$ cat config.mk
export PLATFORM = asap7
export DESIGN_NAME = pg_switch_ctrl
export DESIGN_NICKNAME = d
export VERILOG_FILES = /design/src/rtl/pg_switch_ctrl_pkg.sv /design/src/rtl/pg_sat_counter.sv /design/src/rtl/pg_switch_ctrl.sv
export SDC_FILE = /design/constraint.sdc
export NUM_CORES = 1
export LEC_CHECK = 0
export BUFFER_PORTS_ARGS = -buffer_cell BUFx4_ASAP7_75t_R
export CAP_MARGIN = 10
export CORE_MARGIN = 1
export CORE_UTILIZATION = 40
export CORNER = BC
export DETAILED_ROUTE_END_ITERATION = 10
export HOLD_SLACK_MARGIN = 12.0
export PLACE_DENSITY = 0.59
export SLEW_MARGIN = 20
export SYNTH_ARGS = -nofsm -noshare
export SYNTH_HDL_FRONTEND = slang
export SYNTH_HIERARCHICAL = 1
export SYNTH_MINIMUM_KEEP_SIZE = 0
export SYNTH_SLANG_ARGS = --single-unit
$ cat constraint.sdc
# times in ps, capacitances in fF
create_clock -name clk -period 290 [get_ports clk]
set_clock_uncertainty 15 [all_clocks]
set_input_delay 58 -clock clk [delete_from_list [all_inputs] [get_ports clk]]
set_output_delay 58 -clock clk [all_outputs]
set_load 0.5 [all_outputs]
$ cat src/rtl/pg_switch_ctrl_pkg.sv
// Shared definitions for the NoC switch power-gating controller:
// state encodings and default timing parameters.
package pg_switch_ctrl_pkg;

  typedef enum logic [1:0] {
    PG_ON   = 2'd0,
    PG_ISO  = 2'd1,
    PG_OFF  = 2'd2,
    PG_WAKE = 2'd3
  } pg_state_e;

  localparam int DEF_IDLE_CYCLES = 16;
  localparam int DEF_WAKE_CYCLES = 4;

endpackage

$ cat src/rtl/pg_sat_counter.sv
// Saturating up-counter with synchronous active-high reset; holds at all-ones.
module pg_sat_counter #(
  parameter int W = 32
) (
  input  logic         clk,
  input  logic         a_rst,
  input  logic         i_inc,
  output logic [W-1:0] o_cnt
);

  logic [W-1:0] r_cnt;

  always_ff @(posedge clk) begin
    if (a_rst) begin
      r_cnt <= '0;
    end else if (i_inc && (r_cnt != '1)) begin
      r_cnt <= r_cnt + 1'b1;
    end
  end

  assign o_cnt = r_cnt;

endmodule

$ cat src/rtl/pg_switch_ctrl.sv
// Per-node power-gating controller for one NoC switch: gates after an idle
// period, isolates/holds off writers while unpowered, sequences wake-up.
module pg_switch_ctrl
  import pg_switch_ctrl_pkg::*;
#(
  parameter int PORTS_NUM   = 5,
  parameter int IDLE_CYCLES = DEF_IDLE_CYCLES,
  parameter int WAKE_CYCLES = DEF_WAKE_CYCLES,
  parameter int CNT_W       = 8,
  parameter int STAT_W      = 32
) (
  input  logic                 clk,
  input  logic                 a_rst,
  input  logic [PORTS_NUM-1:0] in_w,
  input  logic [PORTS_NUM-1:0] out_w,
  input  logic                 sw_busy,
  input  logic                 force_on,
  output logic                 sleep_o,
  output logic                 iso_o,
  output logic                 sw_rst_o,
  output logic [PORTS_NUM-1:0] in_r_mask,
  output logic [1:0]           state_o,
  output logic [STAT_W-1:0]    gated_cnt
);

  localparam bit             GATE_EN   = (IDLE_CYCLES != 0);
  localparam logic [CNT_W-1:0] IDLE_LAST = GATE_EN ? CNT_W'(IDLE_CYCLES - 1) : '0;
  localparam logic [CNT_W-1:0] WAKE_LAST = CNT_W'(WAKE_CYCLES - 1);

  pg_state_e              r_state;
  pg_state_e              w_state_nxt;
  logic [CNT_W-1:0]       r_idle_cnt, w_idle_nxt;
  logic [CNT_W-1:0]       r_wake_cnt, w_wake_nxt;
  logic                   r_sleep, r_iso, r_sw_rst;
  logic [PORTS_NUM-1:0]   r_mask;
  logic                   w_activity, w_wake_req;

  assign w_activity = (|in_w) | (|out_w) | sw_busy | force_on;
  // Outputs of a gated switch are clamped, so only upstream writes can wake it.
  assign w_wake_req = (|in_w) | force_on;

  // NOTE: every signal gets a default before the case so no latch is inferred.
  always_comb begin
    w_state_nxt = r_state;
    w_idle_nxt  = r_idle_cnt;
    w_wake_nxt  = r_wake_cnt;
    case (r_state)
      PG_ON: begin
        if (w_activity || !GATE_EN) begin
          w_idle_nxt = '0;
        end else if (r_idle_cnt == IDLE_LAST) begin
          w_state_nxt = PG_ISO;
          w_idle_nxt  = '0;
        end else begin
          w_idle_nxt = r_idle_cnt + 1'b1;
        end
      end
      PG_ISO: begin
        w_idle_nxt  = '0;
        w_state_nxt = w_activity ? PG_ON : PG_OFF;
      end
      PG_OFF: begin
        if (w_wake_req) begin
          w_state_nxt = PG_WAKE;
          w_wake_nxt  = '0;
        end
      end
      PG_WAKE: begin
        if (r_wake_cnt == WAKE_LAST) begin
          w_state_nxt = PG_ON;
          w_idle_nxt  = '0;
        end else begin
          w_wake_nxt = r_wake_cnt + 1'b1;
        end
      end
      default: w_state_nxt = PG_ON;
    endcase
  end

  // NOTE: sequential state uses non-blocking assignments so all registers update together.
  always_ff @(posedge clk) begin
    if (a_rst) begin
      r_state    <= PG_ON;
      r_idle_cnt <= '0;
      r_wake_cnt <= '0;
      r_sleep    <= 1'b0;
      r_iso      <= 1'b0;
      r_sw_rst   <= 1'b0;
      r_mask     <= '1;
    end else begin
      r_state    <= w_state_nxt;
      r_idle_cnt <= w_idle_nxt;
      r_wake_cnt <= w_wake_nxt;
      // Outputs are decoded from the next state so they change with the state.
      r_sleep    <= (w_state_nxt == PG_OFF);
      r_iso      <= (w_state_nxt != PG_ON);
      r_sw_rst   <= (w_state_nxt == PG_OFF) || (w_state_nxt == PG_WAKE);
      r_mask     <= {PORTS_NUM{w_state_nxt == PG_ON}};
    end
  end

  pg_sat_counter #(.W(STAT_W)) u_gated_cnt (
    .clk   (clk),
    .a_rst (a_rst),
    .i_inc (r_state == PG_OFF),
    .o_cnt (gated_cnt)
  );

  assign sleep_o   = r_sleep;
  assign iso_o     = r_iso;
  assign sw_rst_o  = r_sw_rst;
  assign in_r_mask = r_mask;
  assign state_o   = r_state;

endmodule

==> results.cfg, run 1 <==
[worst_setup_path]
timing.rr.start = u_gated_cnt/o_cnt[3]$_SDFFE_PP0P_
startpoint = u_gated_cnt/o_cnt[3]$_SDFFE_PP0P_
ff2ff_setup_slack_ps = 30
end_kind = register
startpoint_type = register
required_ps = 312
critical_path_class = register to register
r2r-end = u_gated_cnt/o_cnt[6]$_SDFFE_PP0P_
crit_end = u_gated_cnt/o_cnt[6]$_SDFFE_PP0P_
reg2reg_depth = 6
cp.arrival_ps = 282
worstPathMaxFanout = 11

[yosys]
async_reset_ff_share_pct = 0
synthFlopType = DFFHQNx1
ys_warn_count = 33
syn_inst = 336
synth_top_area_share_pct = 36.9
synth_seq_cells = 53
synthDistinctLibCells = 31
yosys.area.top_type = DFFHQNx1
syn_nets = 350
synth.area.top_cells = DFFHQNx1, OR4x1, INVx1
yosysSeqAreaShare_pct = 36.9
synth.cell_area_sq_um = 41.9
synth.avg_cell_area_sq_um = 0.125

[timing]
hold_viol = 0
relSlewSlack_pct = 71.4
rsz0062_at_grt = no
layout_min_cycle_time_ps = 260
setup-tns-final_ps = 0
clock.fmax_mhz = 3850
worst_pin_slew_ps = 91.6
slew_violations = 0
post-route-period-util_pct = 89.5
setup_viol = 0

[route]
vias = 3229
dr_wl_m4_um = 60
avgViaCountPerCell = 6.90
drtIter0Drc = 27
drc = 0
firstDrtPassIters = 3
wl_m3_um = 443
wl_m2_um = 335
post_drt_wl_per_cell_um = 1.84
postRouteAntennaNets = 0
drt_wl_total_um = 861
top_layer = M5

[status]
status = completed

[placement]
post-place-cells = 460
dp_hpwl_um = 663
routabilityCongestion = 0.544
placed_cell_area_sq_um = 49.4
port_buffers = 55

[floorplanning]
ios = 56
fp.coreArea_sq_um = 102
rows = 37
fp.dieW_um = 12.2
fp.dieH_um = 12.2
dieArea_sq_um = 150
start_util_pct = 41.1

[power_and_ir_drop]
power_density_nw_per_um2 = 9140
p_seq_share_pct = 59.4
p_clk_share_pct = 37.2
p_int_w = 0.000361
p_sw_w = 0.0000998
switching_share_pct = 21.6
p_leak_nw = 31.8
vdd_drop_max_mv = 3.39
power_frac_comb_pct = 3.3

[clocking]
cts_num_sinks = 53
numCtsBuffers = 5
clk_pin_slew_ps = 37
cts_hold_buffers = 0
ctsLongestPathBuffers = 2
root_buffer = BUFx2
htree_levels = 2
cts_tree = done
clock_latency_ps = 44
post-cts-setup-buffers = 0
ctsResizeCount = 0

[cells_and_area]
nFillCells = 563
fin_util_pct = 49.5
stdcell_count = 468
nets = 407
synthToLayoutAreaGrowth_pct = 20.3
antenna_cells = 0
drive_gt1_share_pct = 29.2
design_area_sq_um = 50.4

[job]
maxCapViolCount = 0

[global_routing]
grt_usage_pct = 7.09
overflow = 0
grt_pass1_wl_mm = 1.41
grt_start_max_net_pins = 23
grt_pass1_vias = 3047

[hold_path]
worstHoldPathType = register to register
[cells in the mapped netlist, drive strengths merged, types with 7 or more instances]
library cell,instances
OR2,16
BUF,17
OAI21,9
OA211,8
AND3,17
NOR2,12
OR5,11
DFFHQN,53
OR4,33
OR3,24
NAND2,7
INV,54
AOI21,15
AOI211,7
AO21,20
[layer usage]
| metal | global-route usage [%] | vias to the layer above |
|---|---|---|
| M7 | 0 | - |
| M6 | 0 | 0 |
| M5 | 1.58 | 0 |
| M4 | 2.59 | 30 |
| M3 | 15.3 | 150 |
| M2 | 14.8 | 1735 |
| M1 | - | 1314 |
[worst min-delay path by stage]
stage | from | end | cells past startpoint
after floorplan | u_gated_cnt/o_cnt[31]$_SDFFE_PP0P_ | u_gated_cnt/o_cnt[31]$_SDFFE_PP0P_ | 1
after global placement | u_gated_cnt/o_cnt[31]$_SDFFE_PP0P_ | u_gated_cnt/o_cnt[31]$_SDFFE_PP0P_ | 1
after detailed placement | u_gated_cnt/o_cnt[31]$_SDFFE_PP0P_ | u_gated_cnt/o_cnt[31]$_SDFFE_PP0P_ | 1
after CTS | a_rst | r_idle_cnt[6]$_SDFFE_PP0P_ | 2
after global routing | a_rst | state_o[0]$_SDFF_PP0_ | 2
final | u_gated_cnt/o_cnt[31]$_SDFFE_PP0P_ | u_gated_cnt/o_cnt[31]$_SDFFE_PP0P_ | 1
[power by group through the flow]
stage | sequential (W) | clock [W] | combinational (W)
4_1_cts | 0.000274 | 0.000175 | 0.0000155
5_1_grt | 0.000274 | 0.000181 | 0.0000161
6_report | 0.000274 | 0.000172 | 0.0000154
3_3_place_gp | 0.000285 | 0 | 0.0000154
3_5_place_dp | 0.000285 | 0 | 0.0000155
2_1_floorplan | 0.000285 | 0 | 0.00000870
[state kept, by name (all words and copies together) (netlist names)]
signal,count
state_o,2
sleep_o,1
iso_o,1
u_gated_cnt/o_cnt,32
in_r_mask,1
r_wake_cnt,8
r_idle_cnt,8
[kinds of logic (layout without fill, tap and decap cells)]
group	Yosys count	in the layout	share of synthesized area, %
simple gates	139	139	32.7
xor+xnor	2	2	0.765
buf+inv	71	129	8.90
flops	53	53	36.9
compound gates	71	71	20.7
[through the flow]
step                hold WS [ps]  setup slack [ps]  total power [W]
detailed placement          22.7              32.7         0.000300
global route                23.6              22.8         0.000471
floorplan                   20.7              55.3         0.000293
CTS                         21.5              32.7         0.000465
global placement            22.7              35.5         0.000300
finish                      24.1              30.4         0.000461
[final cells by class]
| class | count | area (sq um) | area share, % |
|---|---|---|---|
| Multi-Input combinational cell | 212 | 22.7 | 45.1 |
| Tap cell | 74 | 2.16 | 4.28 |
| Clock buffer | 7 | 0.919 | 1.82 |
| Clock inverter | 1 | 0.0729 | 0.145 |
| Timing Repair Buffer | 67 | 6.72 | 13.3 |
| Sequential cell | 53 | 15.5 | 30.6 |
| Inverter | 54 | 2.38 | 4.71 |
[cells in the final DEF, fill, tap and decap left out, types with 3 or more instances in the layout]
cell / count
AND4x1: 3
OR5x1: 11
OR4x1: 31
NOR2x1: 12
BUFx2: 5
AOI211x1: 7
BUFx4: 55
OR3x1: 23
OA211x2: 8
NOR3x1: 6
AO21x1: 20
AOI21x1: 15
AND2x2: 5
DFFHQNx1: 53
AND3x1: 17
AOI221x1: 6
OAI21x1: 9
AND5x1: 3
NAND2x1: 7
OA21x2: 4
INVx1: 53
BUFx3: 11
OR2x2: 16
[critical path: stages (launching register included)]
cell      delay (ps)
DFFHQNx1          52
OR4x1             43
OR4x2             44
OAI21x1           37
BUFx6f            25
OR3x1             16
AND3x1            18
Power figures use the tool's default switching activity.
==> inputs of run 2 (changes only) <==
CAP_MARGIN = not set   (was 10)
SETUP_SLACK_MARGIN = 50.0   (was not set)
==> results.cfg, run 2 (synthesis results as in run 1) <==
[status]
status = completed

[global_routing]
overflow = 0
grt_pass1_vias = 3093
grt_usage_pct = 7.14
grt_pass1_wl_mm = 1.42
grt_start_max_net_pins = 23

[floorplanning]
fp.dieW_um = 12.2
ios = 56
rows = 37
fp.coreArea_sq_um = 102
start_util_pct = 41.1
dieArea_sq_um = 150
fp.dieH_um = 12.2

[timing]
rsz0062_at_grt = no
relSlewSlack_pct = 71.1
post-route-period-util_pct = 81.2
clock.fmax_mhz = 4250
holdWs_ps = 24.3
hold_viol = 0
layout_min_cycle_time_ps = 235
setup-tns-final_ps = 0
slew_violations = 0
worst_pin_slew_ps = 92.4
setup_viol = 0

[worst_setup_path]
cp.arrival_ps = 254
startpoint_type = register
slowest_stage = DFFHQNx1
required_ps = 309
slowest_delay_ps = 44
critical_path_class = register to register
worstPathMaxFanout = 6
end_kind = register
worstPathCellList = OR4x1, OR4x2, OAI21x1, BUFx3, OR3x1, OA211x2

[clocking]
cts_num_sinks = 53
ctsLongestPathBuffers = 2
cts_tree = done
clock_latency_ps = 44
root_buffer = BUFx2
clk_pin_slew_ps = 38
htree_levels = 2
numCtsBuffers = 5

[power_and_ir_drop]
p_sw_w = 0.000100
power_density_nw_per_um2 = 9000
p_clk_share_pct = 37.3
power.total_w = 0.000461
p_leak_nw = 33.3
switching_share_pct = 21.7
p_seq_share_pct = 59.4
vdd_drop_max_mv = 3.39
p_int_w = 0.000361
power_frac_comb_pct = 3.3

[cells_and_area]
layout_commonest_cell = BUFx4
synthToLayoutAreaGrowth_pct = 22.3
mostFrequentLayoutCells = BUFx4, INVx1, DFFHQNx1, OR4x1, OR3x1
drive_gt1_share_pct = 31.5
antenna_cells = 0
nets = 416
largest_reg_flops = 32
design_area_sq_um = 51.3

[route]
firstDrtPassIters = 3
vias = 3262
postRouteAntennaNets = 0
avgViaCountPerCell = 6.84
drc = 0
post_drt_wl_per_cell_um = 1.83
drt_wl_total_um = 873
drtIter0Drc = 27

[placement]
dp_hpwl_um = 663
routabilityCongestion = 0.544
port_buffers = 55
placed_cell_area_sq_um = 49.4

[hold_path]
worstHoldPathType = register to register

[job]
maxCapViolCount = 0
==> run 2: layer usage <==
| metal | track usage [%] | wire [um] | share of wire (%) |
|---|---|---|---|
| M2 | 14.6 | 336 | 38 |
| M3 | 15.7 | 455 | 52 |
| M4 | 2.59 | 58 | 6.6 |
| M5 | 1.58 | 22 | 2.5 |
| M6 | 0 | 0 | 0 |
| M7 | 0 | 0 | 0 |
==> run 2: cell type report <==
class	count	area [sq um]
Inverter	54	2.38
Fill cell	568	50.7
Clock buffer	7	0.919
Sequential cell	53	15.5
Clock inverter	1	0.0729
Tap cell	74	2.16
Timing Repair Buffer	76	7.51
Multi-Input combinational cell	212	22.7
==> run 2: through the flow <==
step                util (%)  cells  setup slack (ps)
finish                  50.3    477              54.6
global route            50.3    477              50.4
CTS                     50.0    474              50.7
detailed placement      48.5    460              32.7
global placement        48.5    460              35.5
floorplan                  -    336              55.3
==> run 2: critical path, delay by kind of cell (launching register included) <==
| kind | cells | cell delay [ps] |
|---|---|---|
| and+or+nand+nor | 3 | 98 |
| AOI/OAI and AO/OA | 2 | 44 |
| DFF | 1 | 44 |
| buffers and inverters | 1 | 21 |
==> run 2: path summary, 6_finish.rpt <==
check                                           from                            endpoint  slack [ps]  cells after the start
setup reg to reg   u_gated_cnt/o_cnt[2]$_SDFFE_PP0P_  u_gated_cnt/o_cnt[24]$_SDFFE_PP0P_          55                      6
hold / removal    u_gated_cnt/o_cnt[31]$_SDFFE_PP0P_  u_gated_cnt/o_cnt[31]$_SDFFE_PP0P_          24                      1
hold reg to reg   u_gated_cnt/o_cnt[31]$_SDFFE_PP0P_  u_gated_cnt/o_cnt[31]$_SDFFE_PP0P_          24                      1
setup / recovery   u_gated_cnt/o_cnt[2]$_SDFFE_PP0P_  u_gated_cnt/o_cnt[24]$_SDFFE_PP0P_          55                      6
==> run 2: repair_timing <==
action / CTS / global route
endpoints found under the setup margin: 19 / 6
hold buffers: 0 / 0
resized for setup: 1 / 2
pin swaps: 1 / 3
setup buffers: 6 / 3
==> run 2: power by group through the flow <==
stage / Sequential [W] / Clock (W) / Combinational [W]
6_report: 0.000274 / 0.000172 / 0.0000154
5_1_grt: 0.000274 / 0.000181 / 0.0000161
4_1_cts: 0.000274 / 0.000175 / 0.0000155
3_5_place_dp: 0.000285 / 0 / 0.0000155
3_3_place_gp: 0.000285 / 0 / 0.0000154
2_1_floorplan: 0.000285 / 0 / 0.00000870
==> inputs of run 3 (changes only) <==
PLACE_DENSITY = 0.61   (was 0.59)
clock period = 210 ps   (was 290 ps; I/O delays follow)
==> results.cfg, run 3 (synthesis results as in run 1) <==
[status]
status = finished with violations
violations = setup timing

[clocking]
root_buffer = BUFx2
ctsLongestPathBuffers = 2
clock_latency_ps = 46
clk_pin_slew_ps = 37
htree_levels = 2
cts_tree = done
numCtsBuffers = 5
cts_num_sinks = 53

[global_routing]
grt_usage_pct = 8.16
grt_pass1_wl_mm = 1.61
overflow = 0
grt_start_max_net_pins = 18
grt_pass1_vias = 3625

[cells_and_area]
fin_util_pct = 61.6
antenna_cells = 0
largest_reg_flops = 32
mostFrequentLayoutCells = BUFx3, DFFHQNx1, BUFx6f, OR4x1
stdcell_count = 575
design_area_sq_um = 62.8
layout_commonest_cell = BUFx3
nets = 514
synthToLayoutAreaGrowth_pct = 49.9
drive_gt1_share_pct = 52.1
nFillCells = 550

[power_and_ir_drop]
switching_share_pct = 23.3
p_sw_w = 0.000140
power_frac_comb_pct = 4.0
power_density_nw_per_um2 = 9570
p_leak_nw = 53.1
vdd_drop_max_mv = 3.90
p_seq_share_pct = 62.9
p_int_w = 0.000461
p_clk_share_pct = 33.0

[timing]
worst_pin_slew_ps = 90.6
slew_violations = 0
layout_min_cycle_time_ps = 219
rsz0062_at_grt = yes
setup_viol = 19
post-route-period-util_pct = 104
hold_viol = 0
clock.fmax_mhz = 4560
final.setup.worst_slack_ps = -9.22
relSlewSlack_pct = 71.7

[worst_setup_path]
r2r-end = u_gated_cnt/o_cnt[28]$_SDFFE_PP0P_
cp.arrival_ps = 239
startpoint_type = register
worstPathMaxFanout = 9
required_ps = 230
end_kind = register
slowest_stage = DFFHQNx2
reg2reg_depth = 6
worstPathCellList = OR4x1, OR4x2, OAI21x1, BUFx3, OR4x1, AND3x1
timing.rr.start = u_gated_cnt/o_cnt[5]$_SDFFE_PP0P_
cpMostUsedCell = OR4x1
ff2ff_setup_slack_ps = -9
critical_path_class = register to register
slowest_delay_ps = 47

[route]
drt_wl_total_um = 990
drtIter0Drc = 42
postRouteAntennaNets = 0
dr_wl_m4_um = 72
post_drt_wl_per_cell_um = 1.72
avgViaCountPerCell = 6.49
firstDrtPassIters = 3
vias = 3729
wl_m2_um = 371
drc = 0
wl_m3_um = 516

[floorplanning]
fp.coreArea_sq_um = 102
rows = 37
dieArea_sq_um = 150
fp.dieH_um = 12.2
ios = 56
fp.dieW_um = 12.2
start_util_pct = 41.1

[hold_path]
worstHoldPathType = input port to register
min_path_cells = 4
hold_start = a_rst
min_to = sleep_o$_SDFF_PP0_

[placement]
port_buffers = 55
placed_cell_area_sq_um = 54.7
post-place-cells = 515
routabilityCongestion = 0.547
dp_hpwl_um = 717

[job]
maxCapViolCount = 0
## run 3: changes by cell type in the layout (fill, tap and decap cells not counted), sizes merged
| cell | previous run | this run |
|---|---|---|
| INV | 55 | 56 |
| BUF | 83 | 178 |
| AOI21 | 15 | 16 |
| AO21 | 20 | 21 |
## run 3: layout make-up
class	instances	area [sq um]	share of cell area (%)
Clock inverter	2	0.146	0.232
Clock buffer	6	0.598	0.951
Multi-Input combinational cell	214	23.4	37.3
Timing Repair Buffer	172	18.0	28.7
Tap cell	74	2.16	3.43
Sequential cell	53	15.5	24.6
Inverter	54	3.02	4.80
## run 3: routing by layer
layer | vias up | global-route usage, % | share of wire (%)
M2 | 1980 | 16.3 | 37
M3 | 188 | 18.1 | 52
M5 | 0 | 2.27 | 2.9
M7 | - | 0 | 0
M1 | 1531 | - | -
M6 | 0 | 0 | 0
M4 | 30 | 2.62 | 7.3
## run 3: worst max path at each step
stage,from,end,slack [ps],depth (start not counted)
finish,u_gated_cnt/o_cnt[5]$_SDFFE_PP0P_,u_gated_cnt/o_cnt[28]$_SDFFE_PP0P_,-9,6
global route,u_gated_cnt/o_cnt[5]$_SDFFE_PP0P_,u_gated_cnt/o_cnt[19]$_SDFFE_PP0P_,-14,6
CTS,u_gated_cnt/o_cnt[4]$_SDFFE_PP0P_,u_gated_cnt/o_cnt[19]$_SDFFE_PP0P_,-10,6
detailed placement,in_w[1],r_idle_cnt[3]$_SDFFE_PP0P_,-19,6
global placement,in_w[1],r_idle_cnt[3]$_SDFFE_PP0P_,-18,6
floorplan,u_gated_cnt/o_cnt[5]$_SDFFE_PP0P_,u_gated_cnt/o_cnt[24]$_SDFFE_PP0P_,-21,5
## run 3: what timing repair did
item | in CTS | in global routing
gates resized for setup | 103 | 34
endpoints found under the setup margin | 95 | 95
hold buffers | 3 | 0
gates cloned | 3 | 0
pin swaps | 42 | 20
setup buffers | 38 | 8
hold endpoints to repair | 8 | 0
## run 3: per-stage QoR
| stage | setup WS (ps) | setup TNS [ps] | hold slack (ps) | total power, W |
|---|---|---|---|---|
| 6_report | -9.22 | -103 | 22.8 | 0.000601 |
| 3_5_place_dp | -18.8 | -201 | 31.2 | 0.000416 |
| 5_1_grt | -13.9 | -205 | 22.0 | 0.000613 |
| 2_1_floorplan | -20.7 | -330 | 20.7 | 0.000405 |
| 4_1_cts | -10.2 | -59.7 | 23.2 | 0.000603 |
| 3_3_place_gp | -17.9 | -197 | 31.5 | 0.000416 |
## run 3: power by group through the flow
stage	Clock [W]	Combinational, W	Sequential [W]
4_1_cts	0.000200	0.0000243	0.000378
3_5_place_dp	0	0.0000230	0.000393
5_1_grt	0.000210	0.0000252	0.000378
2_1_floorplan	0	0.0000124	0.000393
6_report	0.000199	0.0000243	0.000378
3_3_place_gp	0	0.0000228	0.000393
## run 3: worst max-delay path: cells and delay by family (launching register included)
family          cells  cell delay (ps)
simple gates        4              105
buf+inv             1               23
compound gates      1               18
flops               1               47
